<file path="src/rtl/instr_mem_pkg.sv">
// Shared types for the instruction-RAM arbiter: boot sequencing states and response ownership.
package instr_mem_pkg;

  typedef enum logic [1:0] {
    BOOT  = 2'd0,
    RUN   = 2'd1,
    DRAIN = 2'd2
  } boot_state_e;

  typedef enum logic [1:0] {
    OWN_NONE = 2'd0,
    OWN_LD   = 2'd1,
    OWN_IF   = 2'd2
  } owner_e;

  localparam int unsigned RAM_LATENCY = 1;

endpackage

</file>
<file path="src/rtl/rr_arb2.sv">
// Two-requester round-robin arbiter; index 0 = loader, index 1 = fetch.
// On contention the requester that did not win last time gets the grant.
module rr_arb2 (
  input  logic       clk,
  input  logic       rstn_i,
  input  logic [1:0] req,
  input  logic       en,
  output logic [1:0] gnt
);

  // High when requester 1 holds the most recent grant (reset favours requester 0)
  logic rr_last_q;

  always_comb begin
    gnt = 2'b00;
    if (en) begin
      case (req)
        2'b01:   gnt = 2'b01;
        2'b10:   gnt = 2'b10;
        2'b11:   gnt = rr_last_q ? 2'b01 : 2'b10;
        default: gnt = 2'b00;
      endcase
    end
  end

  always_ff @(posedge clk or negedge rstn_i) begin
    if (!rstn_i) begin
      rr_last_q <= 1'b1;
    end else if (gnt[0]) begin
      rr_last_q <= 1'b0;
    end else if (gnt[1]) begin
      rr_last_q <= 1'b1;
    end
  end

endmodule

</file>
<file path="src/rtl/instr_mem_arbiter.sv">
// Shares the single-port instruction RAM between the loader/debug port and core fetch,
// holding the core in reset until the loader signals completion.
module instr_mem_arbiter
  import instr_mem_pkg::*;
#(
  parameter  int unsigned ADDR_WIDTH = 8,
  parameter  int unsigned DATA_WIDTH = 32,
  localparam int unsigned BE_WIDTH   = DATA_WIDTH / 8
) (
  input  logic                  clk,
  input  logic                  rstn_i,
  input  logic                  load_done_i,
  input  logic                  boot_hold_i,
  input  logic                  ld_req_i,
  input  logic                  ld_we_i,
  input  logic [ADDR_WIDTH-1:0] ld_addr_i,
  input  logic [DATA_WIDTH-1:0] ld_wdata_i,
  input  logic [BE_WIDTH-1:0]   ld_be_i,
  output logic                  ld_gnt_o,
  output logic                  ld_rvalid_o,
  output logic [DATA_WIDTH-1:0] ld_rdata_o,
  input  logic                  if_req_i,
  input  logic [ADDR_WIDTH-1:0] if_addr_i,
  output logic                  if_gnt_o,
  output logic                  if_rvalid_o,
  output logic [DATA_WIDTH-1:0] if_rdata_o,
  output logic                  core_rstn_o,
  output logic                  ram_en_o,
  output logic                  ram_we_o,
  output logic [ADDR_WIDTH-1:0] ram_addr_o,
  output logic [DATA_WIDTH-1:0] ram_wdata_o,
  output logic [BE_WIDTH-1:0]   ram_be_o,
  input  logic [DATA_WIDTH-1:0] ram_rdata_i
);

  if (DATA_WIDTH != 32 || RAM_LATENCY != 1) begin : g_bad_cfg
    $error("instr_mem_arbiter supports only 32-bit data and a 1-cycle RAM");
  end

  boot_state_e state_q, state_d;
  owner_e      resp_owner_q, resp_owner_d;
  logic        core_rstn_q, core_rstn_d;
  logic [1:0]  arb_req;
  logic [1:0]  arb_gnt;
  logic        arb_en;

  // Fetch is only eligible in RUN; nobody is granted while draining
  assign arb_req = {if_req_i & (state_q == RUN), ld_req_i & (state_q != DRAIN)};
  assign arb_en  = (state_q != DRAIN);

  rr_arb2 u_rr_arb2 (
    .clk    (clk),
    .rstn_i (rstn_i),
    .req    (arb_req),
    .en     (arb_en),
    .gnt    (arb_gnt)
  );

  assign ld_gnt_o = arb_gnt[0];
  assign if_gnt_o = arb_gnt[1];

  // Boot sequencing and registered core reset release
  always_comb begin
    state_d = state_q;
    case (state_q)
      BOOT:    if (!boot_hold_i && load_done_i) state_d = RUN;
      RUN:     if (boot_hold_i) state_d = DRAIN;
      // With a 1-cycle RAM the last grant's response retires during this cycle
      DRAIN:   state_d = BOOT;
      default: state_d = BOOT;
    endcase
    core_rstn_d = (state_d != BOOT);
  end

  always_comb begin
    resp_owner_d = OWN_NONE;
    if (ld_gnt_o) begin
      resp_owner_d = OWN_LD;
    end else if (if_gnt_o) begin
      resp_owner_d = OWN_IF;
    end
  end

  always_ff @(posedge clk or negedge rstn_i) begin
    if (!rstn_i) begin
      state_q      <= BOOT;
      resp_owner_q <= OWN_NONE;
      core_rstn_q  <= 1'b0;
    end else begin
      state_q      <= state_d;
      resp_owner_q <= resp_owner_d;
      core_rstn_q  <= core_rstn_d;
    end
  end

  // RAM port mux: fetch is a full-word read, otherwise loader fields pass through
  always_comb begin
    ram_en_o    = ld_gnt_o | if_gnt_o;
    ram_we_o    = ld_gnt_o & ld_we_i;
    ram_addr_o  = ld_addr_i;
    ram_wdata_o = ld_wdata_i;
    ram_be_o    = ld_be_i;
    if (if_gnt_o) begin
      ram_addr_o  = if_addr_i;
      ram_wdata_o = '0;
      ram_be_o    = '1;
    end
  end

  assign ld_rvalid_o = (resp_owner_q == OWN_LD);
  assign if_rvalid_o = (resp_owner_q == OWN_IF);
  assign ld_rdata_o  = ram_rdata_i;
  assign if_rdata_o  = ram_rdata_i;
  assign core_rstn_o = core_rstn_q;

endmodule

</file>
<file path="config.mk">
export PLATFORM = ihp-sg13g2
export DESIGN_NAME = instr_mem_arbiter
export DESIGN_NICKNAME = d
export VERILOG_FILES = /design/src/rtl/instr_mem_pkg.sv /design/src/rtl/rr_arb2.sv /design/src/rtl/instr_mem_arbiter.sv
export SDC_FILE = /design/constraint.sdc
export NUM_CORES = 1
export LEC_CHECK = 0
export BUFFER_PORTS_ARGS = -buffer_cell sg13g2_buf_4
export CAP_MARGIN = 10
export CORE_ASPECT_RATIO = 0.9
export CORE_MARGIN = 20
export CORE_UTILIZATION = 28
export DETAILED_ROUTE_END_ITERATION = 12
export PLACE_DENSITY = 0.92
export SYNTH_ARGS = -nofsm -noshare
export SYNTH_HDL_FRONTEND = slang
export SYNTH_SLANG_ARGS = --single-unit
</file>
<file path="constraint.sdc">
create_clock -name clk -period 1.53 [get_ports clk]
set_input_delay 0.0765 -clock clk [delete_from_list [all_inputs] [get_ports clk]]
set_output_delay 0.0765 -clock clk [all_outputs]
set_load 0.02 [all_outputs]
</file>
==> results.md, run 1 <==
Hold path:
- The kind of path behind the tightest hold check is in2reg.
- The cell count of the worst hold path is 2.

Synthesis:
- In this run the cell area of the synthesized design comes to 1460 um^2.
- After synthesis the netlist holds a flip-flop and latch count of 6.
- The register area share after synthesis is 20.1%.
- The mean cell area of the mapped netlist is 10.5 um^2.
- By count the netlist is led by 64 x buf_1, 33 x and2_1, 8 x mux2_1.
- The top flip-flop cell by instance count after synthesis is dfrbpq_1.
- By area the synthesized netlist is led by buf_1 32%, and2_1 20%, dfrbpq_1 20%, mux2_1 9.9%, nand2b_1 3.1%.
- In this run the biggest area consumer among cell types represents 31.8% of the synthesized area.
- After synthesis, the netlist uses 19 different library cells.
- For this run, the number of Yosys warnings is 1.
- The synthesized netlist net count is 230.
- The library cell occupying the most area in the post-synthesis netlist is buf_1.
- After technology mapping, the gate count stands at 139.
- buf_1 is the most common cell in the netlist.

Clock network:
- The cell sitting at the root of the clock tree is a buf_4.
- The largest buffer count on any clock path is 2.
- The number of H-tree levels is 1.
- The clock tree from TritonCTS is built.
- The number of gates resized after CTS was 0.
- The clock latency of the later-clocked register in the worst-skew pair is 0.16 ns.
- The clock sink count is 6.
- The clock buffer count from CTS is 3.
- In this run the post-CTS setup repair buffer count came out at 0.
- The CTS clock-pin slew for the worst setup and hold paths is 0.03 ns.
- Buffers inserted to repair hold after CTS numbered 0.

Route:
- The remaining antenna violation count after routing is 0.
- The DRC violation count after routing is 0.
- The first routing iteration left 36 violations.
- The via density per instance is 4.74.
- The final route contains 895 vias.
- The pre-antenna-repair detailed-routing pass consisted of 4 iterations.
- For this block, the routed nets add up to 5.83 mm of wire.
- The post-detailed-route wirelength per cell is 30.9 um.

Timing:
- The total count of hold-check failures in the final report came to 0.
- The total setup violations reported at the end of the flow is 0.
- The routed design could run at a clock period as short as 1.28 ns.
- The final total negative setup slack is 0 ns.
- The tightest hold path in the finished design has a slack of 0.0702 ns.
- For the pin with the worst max-slew slack, the measured transition is 0.201 ns.
- Measured against its own limit, the worst slew margin works out to 92.0%.
- Setup repair after global routing left no endpoint under its margin.
- The number of max-fanout violations in the final report was 0.
- Based on the critical path, the design can be clocked at up to 0.779 GHz.
- The clock arrives with 0.00390 ns of skew.
- The final max-slew violation count came to 0.
- Of the available clock period, the critical path in the final layout requires 83.9%.

Critical path:
- The depth of the most critical reg-to-reg path is 4.
- The critical path required time is 1.45 ns.
- Along the worst path, the maximum fanout reaches 7.
- The data arrival time of the worst path is 1.21 ns.
- The worst setup path is of the reg2out kind.
- The launching element type of the critical path is a flop.
- The worst-path cell with the longest stage delay is nand3_1.
- Walking the worst path, the cells encountered are nor2b_2 -> nand3_1 -> buf_1 -> buf_1 -> and2_1 -> buf_4.
- The critical path's largest stage delay is 0.21 ns.
- The library cell appearing most often on the critical path is buf_1.
- The worst setup path is captured at an output port.

Global route:
- The number of global-route vias before repair came to 933.
- The number of antenna violations at the first check in global routing is 0.
- The first global-routing pass estimated 8.31 mm of wire.
- For this run, global-route usage on Metal4 was measured as 0.112%.
- The global-route Metal2 utilization is 15.1%.
- For this run, the total global-route usage over all layers was measured as 6.19%.
- The busiest layer in global routing is Metal2.
- The Metal3 track utilization from global routing is 10.1%.
- The pin count of the biggest net entering global routing is 9.
- Summed over all layers, the global routing overflow is 0.

Layout:
- The layout-stage area growth over the synthesis result is 78.4%.
- The post-route cell area is 2610 um^2.
- Cells with a size suffix above 1 make up 59.8% of the layout.
- 0 antenna diodes ended up in the layout.
- After the last flow step, the layout net total stands at 282.

Outcome:
- The flow ran to the end, and the final reports show no timing, DRC or antenna violations.

Placed design:
- Once placement finished, the instance area stood at 2570 um^2.
- During placement, the flow inserted port buffers numbering 109.
- The global placement routability congestion is 0.635.
- Once detailed placement completed, the half-perimeter wirelength came to 5.46 mm.

Floorplanning:
- The floorplan step defined a die boundary enclosing 12600 um^2.
- The overall die width is 116 um.
- The area of the core is 4870 um^2.
- The floorplan row count is 17.
- The flow inserted 0 tap cells.
- 206 I/O pins were placed.
- The effective utilization at floorplan is 30.0%.
- The die height is 109 um.

Power and ir drop:
- In this run the power density over the cells is 259 nW/um^2.
- The largest vdd supply drop is 0.00232 V.
- The static leakage is 171 nW.

Job:
- Across the run, the number of max-cap violations was 0.
cell usage in the layout, fill, tap and decap left out, types with 2 or more instances in the layout:
cell / count
buf_4: 112
and2_1: 33
mux2_1: 8
buf_1: 7
dfrbpq_1: 6
nand2b_1: 5
inv_1: 4
nand2_1: 2
nor3_1: 2
nor2b_1: 2
nor2_1: 2
power breakdown:
part           internal [mW]  total, mW  switching (mW)
clock                 0.0713      0.108          0.0367
sequential             0.225      0.229         0.00417
combinational          0.203      0.338           0.135
total                  0.499      0.675           0.176
kinds of logic after synthesis:
group,count (synthesis),share of synthesized area (%)
buffers and inverters,73,37.7
flip-flops,6,20.1
AO/OA/AOI/OAI,2,1.24
AND/OR/NAND/NOR,50,31.0
multiplexers,8,9.93
layout make-up:
type	instances	area (um^2)
flip-flops and latches	6	294
repair buffers	116	1630
multi-input cells	60	617
clock buffers	3	43.5
inverters	4	21.8
fillers	282	2260
final timing paths:
check                                    startpoint                   to  slack, ns
worst max-delay path                     state_q[0]      ram_wdata_o[27]       0.25
worst min-delay path                    boot_hold_i           state_q[0]       0.07
worst max register to register           state_q[0]      resp_owner_q[1]       0.61
worst min register to register  u_rr_arb2.rr_last_q  u_rr_arb2.rr_last_q       0.31
max in group asynchronous                    rstn_i      resp_owner_q[1]       1.39
min in group asynchronous                    rstn_i           state_q[1]       0.12
worst max-delay path, delay by kind of cell, from the launching register on:
kind,cells,cell delay (ns)
flops,1,0.19
simple gates,3,0.46
buf+inv,3,0.40
state kept, by name, summed over array words and instances (netlist names):
name,count
state_q,2
core_rstn_o,1
u_rr_arb2.rr_last_q,1
resp_owner_q,2
per-layer routing:
layer,up-vias,wire length (um)
Metal5,-,0
Metal2,416,3080
Metal1,465,-
Metal3,14,2690
Metal4,0,65
per-stage QoR:
step / instances / total power, mW / utilization (%) / worst slack (ns)
2_1_floorplan: 139 / 0.449 / - / 0.692
3_3_place_gp: 186 / 0.568 / 52.6 / 0.502
3_5_place_dp: 186 / 0.573 / 52.6 / 0.414
4_1_cts: 189 / 0.681 / 53.5 / 0.244
5_1_grt: 189 / 0.705 / 53.5 / 0.143
6_report: 189 / 0.675 / 53.5 / 0.246
No activity file was read; power rests on OpenSTA's default activity.
==> inputs of run 2 (changes only) <==
--- a/config.mk
+++ b/config.mk
@@ -9,9 +9,9 @@
 export CAP_MARGIN = 10
 export CORE_ASPECT_RATIO = 0.9
 export CORE_MARGIN = 20
-export CORE_UTILIZATION = 28
+export CORE_UTILIZATION = 26
 export DETAILED_ROUTE_END_ITERATION = 12
-export PLACE_DENSITY = 0.92
+export PLACE_DENSITY = 0.87
 export SYNTH_ARGS = -nofsm -noshare
 export SYNTH_HDL_FRONTEND = slang
 export SYNTH_SLANG_ARGS = --single-unit
==> constraint.sdc (replaced) <==
create_clock -name clk -period 1.32 [get_ports clk]
set_input_delay 0.066 -clock clk [delete_from_list [all_inputs] [get_ports clk]]
set_output_delay 0.066 -clock clk [all_outputs]
set_load 0.02 [all_outputs]
==> results.md, run 2 (synthesis gave the netlist of run 1 again) <==
Route:
- The routed layout has 874 vias.
- In this run the remaining antenna-violating nets after routing total 0.
- For this block, wires on Metal2 add up to 2.73 mm.
- For this run, design rule violations remaining after detail routing come to 0.
- For this block, the initial DRC count from the detailed router was 30.
- The number of search-and-repair iterations in the first detailed-routing pass is 4.
- The via density per instance is 4.51.
- After detailed routing, the average wire length per cell comes to 29.1 um.
- The length of routed Metal4 wiring is 20 um.
- The length of routed Metal3 wiring is 2.89 mm.
- The routed design has 5.65 mm of wire.

Global route:
- The global-route wire length before repair is 7.98 mm.
- Entering global routing, the biggest net connects 9 pins.
- The number of antenna violations at the first check in global routing is 0.
- The overall global routing resource usage is 5.80%.
- Summed over all layers, the global routing overflow is 0.
- The number of global-route vias before repair is 972.

Clock network:
- For this design, the sink count on the clock tree is 6.
- The longest clock path from root to sink contains 2 buffers.
- For this design, the CTS-stage hold fixing added 0 buffers.
- The clock latency of the later-clocked register in the worst-skew pair is 0.16 ns.
- The clock tree from TritonCTS is built.
- The root buffer cell chosen for the clock tree is buf_4.
- The CTS clock-pin slew for the worst setup and hold paths is 0.03 ns.
- CTS built an H-tree with a depth of 1.
- Counting the buffers created by CTS gives 3.

Floorplanning:
- The I/O pin count is 206.
- After floorplanning, the core was divided into 18 placement rows.
- The count of inserted tapcells is 0.
- The floorplan step defined a die boundary enclosing 13200 um^2.
- Measured along the x axis, the die boundary spans 119 um.
- The region available for standard cell placement spans 5360 um^2.
- The die is 111 um tall.
- The initial utilization of the core area, before any placement, comes to 27.3%.

Layout:
- In the final layout, the registers with the most flip-flops are resp_owner_q x2, state_q x2.
- Cells with a size suffix above 1 make up 59.8% of the layout.
- The library cells used most frequently in the layout, excluding fill and tap cells, are 113 x buf_4, 33 x and2_1, 9 x buf_1.
- Summing all non-filler instances in the final layout gives an area of 2660 um^2.
- Leaving out fill and tap cells, the most frequent cell in the layout is buf_4.
- For this run, the post-layout net count is 287.
- The count of inserted antenna diode cells is 0.
- The area growth from synthesis to layout is 81.6%.

Placed design:
- The global placement routability congestion is 0.600.
- The instance area after placement is 2570 um^2.
- The total half-perimeter wirelength after legalization and detailed placement is 5.28 mm.
- Input and output buffers added on the ports amount to 109.

Timing:
- The fmax is 0.816 GHz.
- The number of max-fanout violations in the final report was 0.
- The total setup violations reported at the end of the flow is 0.
- Setup repair after global routing left no endpoint under its margin.
- The worst-case headroom to the max-slew limit is 91.6%.
- Dividing the final minimum period by the clock period gives 92.9%.
- The final max-slew violation count is 0.
- The final total negative setup slack is 0 ns.
- The time the worst path needs with I/O delays and setup is 1.23 ns.
- The total count of hold-check failures in the final report was 0.
- At the pin with the least slew margin, the transition time is 0.210 ns.
- The worst clock skew is 0.00327 ns.

Critical path:
- The worst-case register-to-register setup slack is 0.52 ns.
- The origin of the critical flop-to-flop path is state_q[0].
- The worst-path cell with the longest stage delay is dfrbpq_1.
- For the worst setup path, the data required time is 1.25 ns.
- In this run the critical register-to-register path is captured at resp_owner_q[1].
- The critical path is of the reg2out type.
- Traced cell by cell, the critical path runs through nor2b_2 -> nand3_1 -> buf_2 -> buf_1 -> mux2_1 -> buf_4.
- The element type at the critical path end is an output port.
- The data arrival time of the worst path is 1.16 ns.
- The worst register-to-register path has a depth of 4.
- Of all nets on the critical path, the largest fanout is 7.
- The launching element type of the critical path is a flop.
- The critical path's largest stage delay is 0.20 ns.

Power and ir drop:
- Of the total power, the share spent switching nets is 26.3%.
- Per report_power, the sequential group accounts for 33.6% of the total.
- The areal power density over the cells is 298 nW/um^2.
- The net load switching power is 0.208 mW.
- The static leakage is 197 nW.
- Across the VDD grid, the largest voltage drop is 0.00251 V.
- The power share of the clock group is 16.1%.
- The portion of total power attributed to combinational logic is 50.3%.
- Internal power comes to 0.583 mW.

Job:
- Across the run, the number of max-cap violations was 0.

Hold path:
- For hold timing, the worst endpoint is state_q[0].
- The kind of path behind the tightest hold check is in2reg.
- The startpoint identified for the worst hold timing path is boot_hold_i.
- The cell count of the worst hold path is 2.

Outcome:
- The flow ran to the end, and the final reports show no timing, DRC or antenna violations.
==> run 2: cell types whose count changed in the layout (fill, tap and decap cells not counted), sizes merged <==
cell	before	now
buf	119	124
==> run 2: power groups by stage <==
stage               Clock (mW)  Combinational [mW]  Sequential, mW
floorplan                    0               0.252           0.269
global route             0.140               0.422           0.267
CTS                      0.129               0.399           0.266
global placement             0               0.393           0.267
finish                   0.128               0.398           0.266
detailed placement           0               0.397           0.268
==> run 2: worst max path at each step <==
| stage | start | end | slack, ns | cells after the start |
|---|---|---|---|---|
| 2_1_floorplan | state_q[0] | resp_owner_q[1] | 0.48 | 5 |
| 3_3_place_gp | state_q[0] | ram_addr_o[5] | 0.26 | 6 |
| 5_1_grt | state_q[0] | ram_addr_o[5] | 0.02 | 6 |
| 6_report | state_q[0] | ram_addr_o[5] | 0.09 | 6 |
| 4_1_cts | state_q[0] | ram_addr_o[5] | 0.03 | 6 |
| 3_5_place_dp | state_q[0] | ram_addr_o[5] | 0.20 | 6 |
==> run 2: worst max-delay path: cells and delay by family (launching register included) <==
kind | cells | cell delay [ns]
flops | 1 | 0.20
mux | 1 | 0.16
simple gates | 2 | 0.28
buf+inv | 3 | 0.35
==> run 2: area by class of cell <==
cell class / count / area, um^2
Clock buffer: 3 / 43.5
Fill cell: 328 / 2700
Inverter: 4 / 21.8
Multi-Input combinational cell: 60 / 617
Sequential cell: 6 / 294
Timing Repair Buffer: 121 / 1680
==> run 2: through the flow <==
step | std cells | utilization, % | power (mW) | hold slack [ns] | worst slack (ns)
after floorplan | 139 | - | 0.520 | 0.131 | 0.482
after global routing | 194 | 49.6 | 0.829 | 0.0552 | 0.0201
after global placement | 187 | 48.0 | 0.660 | 0.132 | 0.260
after detailed placement | 187 | 48.0 | 0.665 | 0.132 | 0.203
after CTS | 190 | 48.8 | 0.793 | 0.0511 | 0.0309
final | 194 | 49.6 | 0.791 | 0.0503 | 0.0942
==> run 2: metal layers <==
layer	vias up	share of wire (%)	track usage, %
Metal2	395	48	13.3
Metal1	474	-	-
Metal5	-	0	0
Metal3	5	51	10.2
Metal4	0	0.35	0.0364
==> run 2: timing repair <==
item                                   in CTS  in global routing
setup endpoints to repair                   0                 10
setup buffers                               0                  4
resized for setup                           0                  2
endpoints found under the hold margin       0                  0
==> inputs of run 3 (changes only) <==
--- a/config.mk
+++ b/config.mk
@@ -11,7 +11,7 @@
 export CORE_MARGIN = 20
 export CORE_UTILIZATION = 26
 export DETAILED_ROUTE_END_ITERATION = 12
-export PLACE_DENSITY = 0.87
+export PLACE_DENSITY = 0.82
 export SYNTH_ARGS = -nofsm -noshare
 export SYNTH_HDL_FRONTEND = slang
 export SYNTH_SLANG_ARGS = --single-unit
==> results.md, run 3 (synthesis gave the netlist of run 1 again) <==
Outcome:
- The run finished with clean final reports.

Global route:
- The first global-routing pass estimated 8.04 mm of wire.
- The overall global routing resource usage is 5.76%.
- The leftover overflow at the end of global routing is 0.
- Global routing used 13.1% of the available Metal2 tracks.
- The pin count of the biggest net entering global routing is 9.
- The routing usage on Metal4 is 0.146%.
- The number of global-route vias before repair is 985.
- The number of antenna violations at the first check in global routing is 0.
- Metal2 is the most crowded layer.
- Global routing consumed, on the Metal3 layer, 10.1% of the routing resources.

Layout:
- Compared with the post-synthesis result, the final layout area differs by 79.0%.
- The library cells used most frequently in the layout, excluding fill and tap cells, are 112 x buf_4, 33 x and2_1, 8 x mux2_1.
- The count of nets after finishing is 283.
- The largest registers in the layout are resp_owner_q x2, state_q x2.
- The count of inserted antenna diode cells is 0.
- The post-route netlist has 60.0% of its cells at a drive strength greater than 1.
- The leading cell type in the layout, fill and taps excluded is buf_4.

Critical path:
- The worst setup path is captured at an output port.
- Data on the critical path arrives at its endpoint at 1.11 ns.
- The critical path required time is 1.25 ns.
- Along the worst path, the maximum fanout reaches 8.
- The launching element type of the critical path is a flop.
- The setup path with the least slack is of type reg2out.

Clock network:
- The number of H-tree levels is 1.
- The clock reaches the later pin of the worst-skew pair after 0.16 ns.
- The tree is rooted in a buf_4.
- The clock drives 6 sinks.
- After clock tree synthesis, the repair step resized 0 gates.
- In this run, post-CTS hold repair placed 0 buffers.
- TritonCTS built the clock tree.
- The buffers inserted during post-CTS setup optimization is 0.
- The largest buffer count on any clock path is 2.
- The CTS clock-pin slew for the worst setup and hold paths is 0.03 ns.
- Buffers inserted during clock tree synthesis total 3.

Power and ir drop:
- In this run the power density over the cells is 299 nW/um^2.
- The worst-case IR drop observed on VDD is 0.00179 V.
- The static leakage is 200 nW.

Timing:
- The time the worst path needs with I/O delays and setup is 1.18 ns.
- Timing would allow up to 0.850 GHz.
- The number of max-fanout violations in the final report is 0.
- The worst-case headroom to the max-slew limit is 91.7%.
- The worst path uses 89.2% of the clock period.
- The transition time at the pin with the least slew margin is 0.209 ns.
- Setup violations remaining at the end of the flow were counted as 0.
- Across all hold checks on the routed design, the worst slack comes to 0.0545 ns.
- The total count of hold-check failures in the final report was 0.
- The final max-slew violation count came to 0.
- The final total negative setup slack is 0 ns.
- Setup repair after global routing left no endpoint under its margin.
- The worst clock skew is 0.00208 ns.

Hold path:
- The kind of path behind the tightest hold check is in2reg.

Route:
- Summing over every cut layer, the via total after detailed routing is 864.
- The remaining antenna violation count after routing is 0.
- The via density per instance is 4.55.
- For this run, the detailed router's first-pass iteration total came to 4.
- The initial DRC count is 31.
- In the routed design, unresolved DRC markers number 0.
- After detailed routing, the average wire length per cell comes to 29.7 um.
- After detailed routing, the total wire length is 5.64 mm.

Floorplanning:
- The effective utilization at floorplan is 27.3%.
- The floorplan step set the die height to 111 um.
- The count of inserted tapcells is 0.
- The I/O pin count is 206.
- The core region is 5360 um^2.
- The die area is 13200 um^2.
- From left edge to right edge, the die measures 119 um.
- The floorplan row count is 18.

Placed design:
- After legalization and detailed placement, the total HPWL measured 5.32 mm.
- The count of buffers from port buffering is 109.
- At the end of routability-driven placement, the weighted congestion stood at 0.617.

Job:
- The count of maximum capacitance violations is 0.
-- run 3: worst max-delay path, stage by stage, from the launching register on --
cell and delay (ns):
dfrbpq_1 0.19, nor2b_2 0.14, nand3_1 0.11, buf_2 0.13, buf_1 0.14, mux2_1 0.16, buf_4 0.10
-- run 3: routing by layer --
layer | wire, um | vias to the layer above
Metal5 | 0 | -
Metal1 | - | 468
Metal4 | 7 | 0
Metal2 | 2820 | 392
Metal3 | 2810 | 4
-- run 3: area by class of cell --
type	instances	area (um^2)
Clock buffer	3	43.5
Fill cell	324	2740
Inverter	4	21.8
Multi-Input combinational cell	60	617
Sequential cell	6	294
Timing Repair Buffer	117	1640
-- run 3: power breakdown --
group	internal [mW]	switching, mW
Clock	0.0827	0.0417
Combinational	0.236	0.157
Sequential	0.261	0.00471
-- run 3: per-stage QoR --
stage	instances	power (mW)	instance area (um^2)	utilization (%)	setup WS (ns)
global route	190	0.821	2620	48.9	0.0274
floorplan	139	0.520	1460	-	0.482
global placement	187	0.660	2570	48.0	0.294
CTS	190	0.791	2620	48.8	0.0894
finish	190	0.783	2620	48.9	0.143
detailed placement	187	0.665	2570	48.0	0.258
-- run 3: final timing paths --
kind	from	end	slack [ns]	cells past startpoint
max in group asynchronous	rstn_i	resp_owner_q[1]	1.19	1
hold / removal	boot_hold_i	state_q[0]	0.05	2
setup reg to reg	state_q[0]	resp_owner_q[1]	0.45	5
hold reg to reg	u_rr_arb2.rr_last_q	u_rr_arb2.rr_last_q	0.30	2
setup / recovery	state_q[0]	ram_addr_o[3]	0.14	6
min in group asynchronous	rstn_i	state_q[1]	0.11	1
